### src/rtl/argmax_classifier_if.sv
// ---------------------------------------------------------------------------
// argmax_classifier_if
//   Groups the logit input stream and the classification result handshake.
//
//   Input stream : in_valid, in_ready, in_logit[LOGIT_W], in_last
//   Result       : out_valid, out_ready, out_class[IDX_W], out_max[LOGIT_W],
//                  out_margin[LOGIT_W+1], out_err
//
//   slave  : the argmax block (consumes logits, produces the result)
//   master : the surrounding logic (produces logits, consumes the result)
// ---------------------------------------------------------------------------
interface argmax_classifier_if #(
    parameter int LOGIT_W = 8,
    parameter int IDX_W   = 1
);
    logic               in_valid;
    logic               in_ready;
    logic [LOGIT_W-1:0] in_logit;
    logic               in_last;
    logic               out_valid;
    logic               out_ready;
    logic [IDX_W-1:0]   out_class;
    logic [LOGIT_W-1:0] out_max;
    logic [LOGIT_W:0]   out_margin;
    logic               out_err;

    modport slave (
        input  in_valid, in_logit, in_last, out_ready,
        output in_ready, out_valid, out_class, out_max, out_margin, out_err
    );

    modport master (
        output in_valid, in_logit, in_last, out_ready,
        input  in_ready, out_valid, out_class, out_max, out_margin, out_err
    );
endinterface

### src/rtl/argmax_classifier.sv
// ---------------------------------------------------------------------------
// argmax_classifier
//   Streaming argmax over one vector of NUM_CLASSES logits (one per beat).
//   Tracks the best and runner-up logit while the vector streams in, then
//   presents the winning class, its logit, the margin to the runner-up and a
//   length-error flag through a valid/ready handshake.
//
//   Ports:
//     clk  : clock
//     rst  : synchronous active-high reset
//     bus  : argmax_classifier_if.slave
//              in_valid/in_ready/in_logit/in_last  logit stream
//              out_valid/out_ready                 result handshake
//              out_class  winning index (lowest index on ties)
//              out_max    winning logit
//              out_margin unsigned best - runner-up, LOGIT_W+1 bits
//              out_err    vector ended early (in_last) or ran long (no in_last)
// ---------------------------------------------------------------------------
module argmax_classifier #(
    parameter int NUM_CLASSES   = 2,
    parameter int LOGIT_W       = 8,
    parameter bit SIGNED_LOGITS = 1'b1
) (
    input  logic               clk,
    input  logic               rst,
    argmax_classifier_if.slave bus
);
    localparam int IDX_W = (NUM_CLASSES > 2) ? $clog2(NUM_CLASSES) : 1;
    localparam logic [IDX_W-1:0] LAST_IDX = IDX_W'(NUM_CLASSES - 1);
    // Seed for the runner-up so that any real logit beats it.
    localparam logic [LOGIT_W-1:0] MIN_LOGIT =
        SIGNED_LOGITS ? {1'b1, {(LOGIT_W-1){1'b0}}} : {LOGIT_W{1'b0}};

    typedef enum logic {
        ACCUM = 1'b0,
        HOLD  = 1'b1
    } state_t;

    function automatic logic f_gt(input logic [LOGIT_W-1:0] a,
                                  input logic [LOGIT_W-1:0] b);
        logic signed [LOGIT_W-1:0] sa;
        logic signed [LOGIT_W-1:0] sb;
        sa = a;
        sb = b;
        if (SIGNED_LOGITS) return sa > sb;
        return a > b;
    endfunction

    // One extra bit holds the full span (e.g. 127 - (-128) = 255 for 8 bits).
    function automatic logic [LOGIT_W:0] f_margin(input logic [LOGIT_W-1:0] hi,
                                                  input logic [LOGIT_W-1:0] lo);
        logic signed [LOGIT_W:0] ext_hi;
        logic signed [LOGIT_W:0] ext_lo;
        logic signed [LOGIT_W:0] diff;
        ext_hi = SIGNED_LOGITS ? {hi[LOGIT_W-1], hi} : {1'b0, hi};
        ext_lo = SIGNED_LOGITS ? {lo[LOGIT_W-1], lo} : {1'b0, lo};
        diff   = ext_hi - ext_lo;
        return diff;
    endfunction

    state_t             r_state;
    logic [IDX_W-1:0]   r_count;
    logic               r_in_ready;

    logic [LOGIT_W-1:0] r_best_p0;
    logic [LOGIT_W-1:0] r_second_p0;
    logic [IDX_W-1:0]   r_idx_p0;

    logic               r_vld_p1;
    logic [IDX_W-1:0]   r_class_p1;
    logic [LOGIT_W-1:0] r_max_p1;
    logic [LOGIT_W:0]   r_margin_p1;
    logic               r_err_p1;

    logic               w_accept;
    logic               w_first;
    logic               w_last_beat;
    logic               w_end;
    logic               w_len_err;
    logic [LOGIT_W-1:0] w_best_nxt;
    logic [LOGIT_W-1:0] w_second_nxt;
    logic [IDX_W-1:0]   w_idx_nxt;

    assign w_accept    = bus.in_valid && r_in_ready;
    assign w_first     = (r_count == '0);
    assign w_last_beat = (r_count == LAST_IDX);
    assign w_end       = w_last_beat || bus.in_last;
    // Error when in_last and the final slot disagree: early last or missing last.
    assign w_len_err   = bus.in_last ^ w_last_beat;

    // Stage p0: running best / runner-up including the current beat
    always_comb begin
        w_best_nxt   = r_best_p0;
        w_second_nxt = r_second_p0;
        w_idx_nxt    = r_idx_p0;
        if (w_first) begin
            w_best_nxt   = bus.in_logit;
            w_second_nxt = MIN_LOGIT;
            w_idx_nxt    = '0;
        end else if (f_gt(bus.in_logit, r_best_p0)) begin
            w_best_nxt   = bus.in_logit;
            w_second_nxt = r_best_p0;
            w_idx_nxt    = r_count;
        end else if (f_gt(bus.in_logit, r_second_p0)) begin
            w_second_nxt = bus.in_logit;
        end
    end

    always_ff @(posedge clk) begin
        if (w_accept) begin
            r_best_p0   <= w_best_nxt;
            r_second_p0 <= w_second_nxt;
            r_idx_p0    <= w_idx_nxt;
        end
    end

    // Stage p1: control FSM and registered result
    always_ff @(posedge clk) begin
        if (rst) begin
            r_state     <= ACCUM;
            r_count     <= '0;
            r_in_ready  <= 1'b1;
            r_vld_p1    <= 1'b0;
            r_class_p1  <= '0;
            r_max_p1    <= '0;
            r_margin_p1 <= '0;
            r_err_p1    <= 1'b0;
        end else begin
            case (r_state)
                ACCUM: begin
                    if (w_accept) begin
                        if (w_end) begin
                            r_state     <= HOLD;
                            r_in_ready  <= 1'b0;
                            r_vld_p1    <= 1'b1;
                            r_class_p1  <= w_idx_nxt;
                            r_max_p1    <= w_best_nxt;
                            // A single-beat vector has no runner-up to compare.
                            r_margin_p1 <= w_first ? '0 : f_margin(w_best_nxt, w_second_nxt);
                            r_err_p1    <= w_len_err;
                        end else begin
                            r_count <= r_count + IDX_W'(1);
                        end
                    end
                end
                HOLD: begin
                    // No bypass: the next vector starts the cycle after the handshake.
                    if (bus.out_ready) begin
                        r_state    <= ACCUM;
                        r_count    <= '0;
                        r_in_ready <= 1'b1;
                        r_vld_p1   <= 1'b0;
                    end
                end
                default: begin
                    r_state <= ACCUM;
                end
            endcase
        end
    end

    assign bus.in_ready   = r_in_ready;
    assign bus.out_valid  = r_vld_p1;
    assign bus.out_class  = r_class_p1;
    assign bus.out_max    = r_max_p1;
    assign bus.out_margin = r_margin_p1;
    assign bus.out_err    = r_err_p1;
endmodule

### src/flat_wrapper.sv
// flat-port wrapper written by rule: the top's interface ports become plain ports
module argmax_classifier_flat 
#(
    parameter int NUM_CLASSES   = 2,
    parameter int LOGIT_W       = 8,
    parameter bit SIGNED_LOGITS = 1'b1
)
  (clk, rst, bus_in_valid, bus_in_logit, bus_in_last, bus_out_ready, bus_in_ready, bus_out_valid, bus_out_class, bus_out_max, bus_out_margin, bus_out_err);
  argmax_classifier_if #(.LOGIT_W(LOGIT_W)) bus_i ();
  input  logic clk;
  input  logic rst;
  input wire logic [$bits(bus_i.in_valid)-1:0] bus_in_valid;
  input wire logic [$bits(bus_i.in_logit)-1:0] bus_in_logit;
  input wire logic [$bits(bus_i.in_last)-1:0] bus_in_last;
  input wire logic [$bits(bus_i.out_ready)-1:0] bus_out_ready;
  output wire logic [$bits(bus_i.in_ready)-1:0] bus_in_ready;
  output wire logic [$bits(bus_i.out_valid)-1:0] bus_out_valid;
  output wire logic [$bits(bus_i.out_class)-1:0] bus_out_class;
  output wire logic [$bits(bus_i.out_max)-1:0] bus_out_max;
  output wire logic [$bits(bus_i.out_margin)-1:0] bus_out_margin;
  output wire logic [$bits(bus_i.out_err)-1:0] bus_out_err;
  assign bus_i.in_valid = bus_in_valid;
  assign bus_i.in_logit = bus_in_logit;
  assign bus_i.in_last = bus_in_last;
  assign bus_i.out_ready = bus_out_ready;
  assign bus_in_ready = bus_i.in_ready;
  assign bus_out_valid = bus_i.out_valid;
  assign bus_out_class = bus_i.out_class;
  assign bus_out_max = bus_i.out_max;
  assign bus_out_margin = bus_i.out_margin;
  assign bus_out_err = bus_i.out_err;
  argmax_classifier #(.NUM_CLASSES(NUM_CLASSES), .LOGIT_W(LOGIT_W), .SIGNED_LOGITS(SIGNED_LOGITS)) u_core (.clk(clk), .rst(rst), .bus(bus_i));
endmodule
### config.mk
export PLATFORM = asap7
export DESIGN_NAME = argmax_classifier_flat
export DESIGN_NICKNAME = d
export VERILOG_FILES = /design/src/rtl/argmax_classifier_if.sv /design/src/rtl/argmax_classifier.sv /design/src/flat_wrapper.sv
export SDC_FILE = /design/constraint.sdc
export NUM_CORES = 1
export LEC_CHECK = 0
export CAP_MARGIN = 20
export CORE_ASPECT_RATIO = 1.1
export CORE_MARGIN = 3
export CORE_UTILIZATION = 48
export CORNER = TC
export DETAILED_ROUTE_END_ITERATION = 8
export DONT_BUFFER_PORTS = 1
export PLACE_DENSITY_LB_ADDON = 0.25
export RECOVER_POWER = 100
export SYNTH_ARGS = -nofsm -noshare
export SYNTH_HDL_FRONTEND = slang
export SYNTH_SLANG_ARGS = --single-unit
### constraint.sdc
# times in ps, capacitances in fF
create_clock -name clk -period 1475 [get_ports clk]
set_input_delay 295 -clock clk [delete_from_list [all_inputs] [get_ports clk]]
set_output_delay 295 -clock clk [all_outputs]
set_load 5 [all_outputs]
* Yosys cells after proc, flatten, opt, wreduce, memory -nomap -nowiden
Cells that the tools add are included.
** Storage, ports and cells
- Register bits :: 40
- Bits of input ports :: 13
** Cells by class
- $add $sub $neg :: 2
- $lt $le $gt $ge :: 2
- Eq/ne operators :: 4
- Multiplexer cells :: 23
- Bitwise operators :: 2
- Reductions and logical operators :: 5
** Operator list (count)
- 8-bit 2-to-1 mux :: 5
- 8-bit greater-than comparator :: 2
- 1-bit 2-to-1 mux :: 13
- 9-bit 2-to-1 mux :: 1
- 3-bit AND reduction :: 3
- 8-bit by 8-bit subtractor with 9-bit output :: 1
- 1-bit case mux with 2 select lines :: 4
- 2-bit by 1-bit != test with 1-bit output (second input constant) :: 2
- 2-bit != test (second input constant) :: 2
- 1-bit adder (second input constant) :: 1
- 1-bit logical AND :: 1
- 1-bit logical OR :: 1
- 1-bit inverter :: 1
- 1-bit XOR :: 1

* Logic depth before layout (Yosys ltp)
Gate-level depths: netlist of the first run.
- Depth in word-level cells :: 6
- Mapped depth :: 18
- Mapped depth without buffers :: 15

* Least setup slack after synthesis of the first run
OpenSTA, ideal clock, no wires.
- Kind :: input -> register
- Start :: in bus_in_logit[0]
- End :: reg u_core.r_margin_p1[4] (netlist: u_core.bus.out_margin[4])
- Setup time :: 17.1 ps
- Arrival :: 764.7 ps
- Data required time :: 1457.9 ps
- Setup slack :: 693.2 ps
- Stages :: 18
- Path buffers :: 3
- Cells stage by stage :: BUFx4f > XOR2x1 > AND5x2 > AOI22x1 > AO222x2 > BUFx6f > AO21x2 > AO32x1 > BUFx6f > FAx1 > AND2x2 > AND3x1 > AOI21x1 > AND4x1 > MAJx2 > XNOR2x2 > AO32x1 > AND2x2
** RTL lines
- from (decl) :: line flat_wrapper.sv:13 : input wire logic [$bits(bus_i.in_logit)-1:0] bus_in_logit;
- 8-bit greater-than comparator :: line argmax_classifier.sv:45 : if (SIGNED_LOGITS) return sa > sb;
- 8-bit 2-to-1 mux :: line argmax_classifier.sv:100 : end else if (f_gt(bus.in_logit, r_best_p0)) begin
- 8-bit 2-to-1 mux :: line argmax_classifier.sv:96 : if (w_first) begin
- net u_core.w_best_nxt[1] :: line argmax_classifier.sv:80 : logic [LOGIT_W-1:0] w_best_nxt;
- 8-bit by 8-bit subtractor with 9-bit output :: line argmax_classifier.sv:57 : diff = ext_hi - ext_lo;
- 9-bit 2-to-1 mux :: line argmax_classifier.sv:139 : r_margin_p1 <= w_first ? '0 : f_margin(w_best_nxt, w_second_nxt);
- to (signal assigned) :: line argmax_classifier.sv:139
- to (decl) :: line argmax_classifier.sv:72 : logic [LOGIT_W:0] r_margin_p1;
The timed path passes the listed nets, and every way through them passes these cells.
A chain may end at the register's enable or synchronous reset.

* Final worst setup path of the first run
- Start :: in bus_in_logit[5]
- End :: reg u_core.r_margin_p1[4] (netlist: u_core.bus.out_margin[4])
** On the way
- Cells in the longest elaborated chain, start to end :: 6
** Ends and longest elaborated chain
- 8-bit greater-than comparator :: line argmax_classifier.sv:45
- 8-bit 2-to-1 mux :: line argmax_classifier.sv:104 : end else if (f_gt(bus.in_logit, r_second_p0)) begin
- 8-bit 2-to-1 mux :: line argmax_classifier.sv:100
- 8-bit 2-to-1 mux :: line argmax_classifier.sv:96
- 8-bit by 8-bit subtractor with 9-bit output * :: line argmax_classifier.sv:57
- 9-bit 2-to-1 mux * :: line argmax_classifier.sv:139
Every way passes the cells marked *; elsewhere a longest branch is shown, timed or not.

==> impl_metrics.toml, run 1 <==
[route]
vias = 3199
drc = 0
ant_nets = 0
routed_wl_um = 990
wl_per_cell_um = 2.335
vias_per_cell = 7.545
firstDrtPassIters = 2
initialDrtViolationCount = 42

[cells_and_area]
multi_input_area_um2 = 28.65
final_nets = 366
fillerInstances = 492
antenna_cells = 0
final-seq-area_um2 = 11.66
post_route_cells_drive_above_1_share_pct = 27.27
syn_to_final_growth_pct = 0.4869

[yosys]
synth.distinct_cells = 44
synth_comb_area_leader = "compound AO/OA/AOI/OAI gates"
avgSynthCellArea_um2 = 0.1211
synth_cells = 371
yosys.area.top_type = "DFFHQNx1"
async_flop_share_pct = 0
yosysTopAreaCellShare_pct = 25.97
ys_top_cells_by_area = "DFFHQNx1 26%, NAND2x1 6.6%, AO21x1 5.3%"
netlist_area_um2 = 44.92
synthAdderAreaFrac_pct = 2.661
synth.net_count = 386
ys.flop_type = "DFFHQNx1"
ys.warnings.count = 1
ys_ff_latch = 40
ys_seq_area_share_pct = 25.97
synth-simple-area-share_pct = 23.89
synth-xor-area-share_pct = 6.621
synth_compound_area_share_pct = 30.93

[power_and_ir_drop]
p_leak_uw = 0.03468
ir_drop_v = 0.0006362
power.density_nw_per_um2 = 2586

[die]
die_y_um = 16.15
rows = 36
boundaryPins = 34
initial_core_util_pct = 50.34
core_um2 = 89.23
chipWidth_um = 15.22
dieArea_um2 = 245.8

[run_status]
status = "complete, no violations"

[timing]
worst_slack_ps = 702.6
max_freq_ghz = 1.295
relSlewSlack_pct = 46.04
rsz0062_at_grt = "no"
period_needed_ps = 772.4
fin_tns_setup_ps = 0
skew_ps = 6.420
slew_violations = 0
worst_slew_pin_slew_ps = 172.7
hold_viol_final = 0
setup_viol_count_final = 0
fin_crit_sh_pct = 52.37

[clock_tree]
clock_path_buffers = 2
root_buffer = "BUFx2"
cts_sinks = 40
cts_setup_buffers = 0
cts_made_buffers = 5
insertion_delay_ps = 56
cts_tree = "done"
cts_resized = 0
htreeDepth = 2
clk_pin_slew_ps = 39
cts_hold_buf = 0

[setup_path]
crit_type = "in -> reg"
path_delay_family = "compound AO/OA/AOI/OAI gates"
path_buf_inv = 0
r2r_start = "u_core.r_best_p0[5]"
critical_path_required_ps = 1518
critPathLaunch = "bus_in_logit[5]"
path_cells = "XOR2x1 > AND5x2 > AOI22x1 > AO222x2 > AO21x1 > AO32x1 > FAx1 > AND2x2 > AND3x1 > AOI21x1 > AND4x1 > MAJx2 > XNOR2x2 > AO32x1 > AND2x2"
critPathArrivalTime_ps = 816
critical_path.endpoint_type = "register"
slowest_stage = "AO21x1"
cp_slowest_stage_delay_ps = 69
crit_path_start_kind = "primary input"
crit_fanout = 15

[global_routing]
grt_usage_pct = 4.704
grt_pass1_vias = 2737
grt-ovfl-total = 0
grt_pass1_wl_um = 1503
grt_max_degree = 21

[worst_hold_path]
hp-class = "reg -> reg"
min_from = "u_core.bus.out_valid"

[placed_design]
gp_congestion = 0.5694
place_worst_setup_slack_ps = 665.1
hpwl_um = 772.2
port_buffers = 0

[run]
drv_cap = 0
==> path summary, 6_finish.rpt <==
check | cells after the start | endpoint | slack (ps)
max reg2reg | 15 | u_core.bus.out_margin[4] | 844
min reg2reg | 2 | u_core.bus.out_valid | 63
min | 2 | u_core.bus.out_valid | 63
max | 15 | u_core.bus.out_margin[4] | 703
==> cells by family (layout without fill, tap and decap cells) <==
group,Yosys count,in the layout
buf+inv,73,54
flops,40,40
fa+ha+maj,8,8
compound gates,119,119
simple gates,113,113
xor+xnor,18,18
==> flip-flops by register name, indices dropped and copies added (netlist names) <==
signal	flops
u_core.bus.out_class	1
u_core.bus.out_valid	1
u_core.r_best_p0	8
u_core.bus.in_ready	1
u_core.bus.out_max	8
u_core.bus.out_margin	9
u_core.r_second_p0	8
u_core.r_state	1
u_core.r_count	1
u_core.r_idx_p0	1
u_core.bus.out_err	1
==> cell type report <==
| class | count | area share [%] |
|---|---|---|
| Multi-Input combinational cell | 258 | 63.47 |
| Inverter | 46 | 4.457 |
| Sequential cell | 40 | 25.84 |
| Tap cell | 72 | 4.651 |
| Clock inverter | 1 | 0.1615 |
| Clock buffer | 7 | 1.421 |
==> through the flow <==
stage	hold WS [ps]	power (uW)	area (um2)	instances	utilization [%]
floorplan	64.29	98.52	44.92	371	-
global placement	64.90	99.99	44.57	416	49.95
detailed placement	65.87	100.3	44.57	416	49.95
CTS	63.71	117.4	45.29	424	50.75
global route	66.96	120.5	45.14	424	50.59
finish	63.40	116.7	45.14	424	50.59
==> per-layer routing <==
| layer | global-route usage [%] | wire (um) |
|---|---|---|
| M2 | 10.55 | 392 |
| M3 | 9.119 | 465 |
| M4 | 2.203 | 109 |
| M5 | 0.9293 | 23 |
| M6 | 0 | 0 |
| M7 | 0 | 0 |
==> cell usage after synthesis (all sizes together) (8+ instances only) <==
cell type / count
AO21: 28
INV: 46
AOI21: 15
NAND2: 35
DFFHQN: 40
AO32: 8
AND2: 21
BUF: 27
AND4: 10
XNOR2: 13
NOR2: 13
OA21: 17
AND3: 9
OA211: 19
OR3: 12
==> cells in the final DEF (no fill, tap or decap), drive strengths merged <==
cell type  count
AO21          28
AND4          10
AND2          21
AO31           3
OA22           2
INV           47
AOI21         15
AO222          1
OR4            2
AO22           7
AOI211         3
AO32           8
NOR3           1
OR2            5
MAJ            6
FA             2
OA21          17
BUF            7
NAND2         35
NAND3          3
NOR2          13
XNOR2         13
AOI221         1
DFFHQN        40
OAI21          7
OR5            1
OA211         19
AND3           9
AO221          4
AOI22          2
OR3           12
AND5           1
OAI22          2
XOR2           5
==> power by group <==
part / switching, uW / internal [uW]
Clock: 11.2 / 7.24
Combinational: 29.5 / 24.0
Sequential: 6.17 / 38.7
Total: 46.8 / 69.9
==> worst register-to-register path: stages (launching register included) <==
cell and delay [ps]:
DFFHQNx1 87, XOR2x1 39, AND5x2 45, AOI22x1 12, AO222x2 57, AO21x1 69
AO32x1 68, FAx1 46, AND2x2 32, AND3x1 28, AOI21x1 10, AND4x1 22
MAJx2 31, XNOR2x2 30, AO32x1 23, AND2x2 21
(Power assumes the default switching activity.)
==> run 2: changes to the inputs <==
--- a/config.mk
+++ b/config.mk
@@ -5,6 +5,7 @@
 export SDC_FILE = /design/constraint.sdc
 export NUM_CORES = 1
 export LEC_CHECK = 0
+export ABC_AREA = 1
 export CAP_MARGIN = 20
 export CORE_ASPECT_RATIO = 1.1
 export CORE_MARGIN = 3
==> constraint.sdc (replaced) <==
# times in ps, capacitances in fF
create_clock -name clk -period 650 [get_ports clk]
set_input_delay 130 -clock clk [delete_from_list [all_inputs] [get_ports clk]]
set_output_delay 130 -clock clk [all_outputs]
set_load 5 [all_outputs]
==> impl_metrics.toml, run 2 <==
[run_status]
status = "complete, no violations"

[yosys]
synth.net_count = 434
async_flop_share_pct = 0
ys_top_cells_by_area = "DFFHQNx1 24%, NAND2x1 11%, NOR2x1 9.1%"
ys.warnings.count = 1
avgSynthCellArea_um2 = 0.1144
synth_most_common_cell = "INVx1"
yosys.area.top_type = "DFFHQNx1"
synth.distinct_cells = 30
ys.flop_type = "DFFHQNx1"
netlist_area_um2 = 47.95
ys_top_cells_by_count = "67 x INVx1, 61 x NAND2x1, 50 x NOR2x1"
ys_seq_area_share_pct = 24.32
synth_cells = 419
ys_ff_latch = 40
yosysTopAreaCellShare_pct = 24.32

[die]
dieArea_um2 = 256.0
boundaryPins = 34
core_um2 = 94.95
die_y_um = 16.48
rows = 37
initial_core_util_pct = 50.51
chipWidth_um = 15.53

[clock_tree]
cts_setup_buffers = 0
clk_pin_slew_ps = 39
cts_sinks = 40
cts_made_buffers = 5
cts_resized = 0
root_buffer = "BUFx2"
clock_path_buffers = 2
insertion_delay_ps = 56
htreeDepth = 2
cts_tree = "done"
cts_hold_buf = 0

[setup_path]
crit_type = "reg -> reg"
critical_path_required_ps = 695
critPathArrivalTime_ps = 601
r2r_start = "u_core.r_best_p0[3]"
critPathLaunch = "u_core.r_best_p0[3]"
critical_path.endpoint_type = "register"
r2r_slack_ps = 94
crit_fanout = 9
crit_path_start_kind = "register"

[route]
initialDrtViolationCount = 52
vias = 3105
drc = 0
routed_wl_um = 928
ant_nets = 0
wl_per_cell_um = 1.913
vias_per_cell = 6.402
firstDrtPassIters = 3

[cells_and_area]
finalNonFillerCells = 485
mostFrequentLayoutCells = "69 x INVx1, 62 x NAND2x1, 52 x NOR2x1"
final_common_cell = "INVx1"
largest_reg_flops = 9
antenna_cells = 0
syn_to_final_growth_pct = 2.340
post_route_cells_drive_above_1_share_pct = 18.73
final_nets = 425

[timing]
setup_viol_count_final = 0
worst_slew_pin_slew_ps = 123.6
period_needed_ps = 555.5
fin_crit_sh_pct = 85.47
relSlewSlack_pct = 61.38
fin_tns_setup_ps = 0
rsz0062_at_grt = "no"
max_freq_ghz = 1.800
slew_violations = 0
skew_ps = 6.562
worst_slack_ps = 94.47
hold_viol_final = 0

[power_and_ir_drop]
power.density_nw_per_um2 = 5094
ir_drop_v = 0.001422
p_leak_uw = 0.03686

[placed_design]
hpwl_um = 761.9
place_worst_setup_slack_ps = 72.48
dpl.cell_count = 477
port_buffers = 0
gp_congestion = 0.5826

[worst_hold_path]
hp-class = "reg -> reg"
min_from = "u_core.bus.out_err"

[run]
drv_cap = 0

[global_routing]
grt-ovfl-total = 0
grt_pass1_vias = 2910
grt_pass1_wl_um = 1478
grt_usage_pct = 4.429
grt_max_degree = 28
[run 2: cell types whose count changed after synthesis, moves of 7 or more]
cell,change
AND4x1,-10
AO32x1,-8
AOI21x1,+12
BUFx2,-7
INVx1,+21
NAND2x1,+27
NOR2x1,+37
NOR2x2,+7
OA211x2,-15
OA21x2,-7
OAI21x1,+22
OR3x1,-7
XOR2x2,+13
[run 2: worst max-delay path: stages, from the launching register on]
cell and delay, ps:
DFFHQNx1 89, XNOR2x2 43, NOR2x2 13, AND2x2 21, AOI21x1 20, INVx1 20
NOR2x1 50, NOR2x1 30, NOR2x1 38, NOR2x2 23, INVx1 14, NAND2x1 11
OAI21x1 20, OAI21x1 21, NAND2x1 14, AO22x1 26, FAx1 40, AO22x1 27
AND2x2 20
[run 2: worst paths after layout]
kind / to / cells past startpoint
max: u_core.bus.out_margin[7] / 18
max reg2reg: u_core.bus.out_margin[7] / 18
min reg2reg: u_core.bus.out_err / 1
min: u_core.bus.out_err / 1
[run 2: final cells by class]
class	instances	area, um2
Timing Repair Buffer	2	0.1458
Sequential cell	40	11.66
Fill cell	544	45.87
Tap cell	74	2.158
Multi-Input combinational cell	290	30.95
Clock buffer	8	0.9914
Inverter	71	3.164
[run 2: logic make-up (layout without fill, tap and decap cells)]
group / count (synthesis) / count (layout) / synth area share, %
compound gates: 111 / 111 / 25.39
buf+inv: 89 / 81 / 10.76
fa+ha+maj: 2 / 2 / 0.8513
xor+xnor: 28 / 28 / 9.365
simple gates: 149 / 149 / 29.31
flops: 40 / 40 / 24.32
[run 2: power by group]
group | internal, uW | switching [uW]
Combinational | 40.9 | 62.0
Sequential | 84.0 | 11.0
Clock | 27.3 | 24.7
Total | 152 | 97.7
[run 2: metal layers]
metal	track usage (%)	wire length, um	up-vias
M7	0	0	-
M6	0	0	0
M5	1.319	37	0
M4	2.319	85	31
M3	8.976	439	102
M2	8.874	366	1690
M1	-	-	1282
[run 2: through the flow]
step | total power [uW] | util (%) | cell area, um2 | hold slack, ps
after CTS | 252.6 | 51.93 | 49.31 | 57.94
after global placement | 202.2 | 50.89 | 48.32 | 58.28
after floorplan | 198.7 | - | 47.95 | 56.91
after detailed placement | 202.8 | 50.89 | 48.32 | 58.51
final | 250.0 | 51.69 | 49.08 | 58.20
after global routing | 259.3 | 51.69 | 49.08 | 55.21
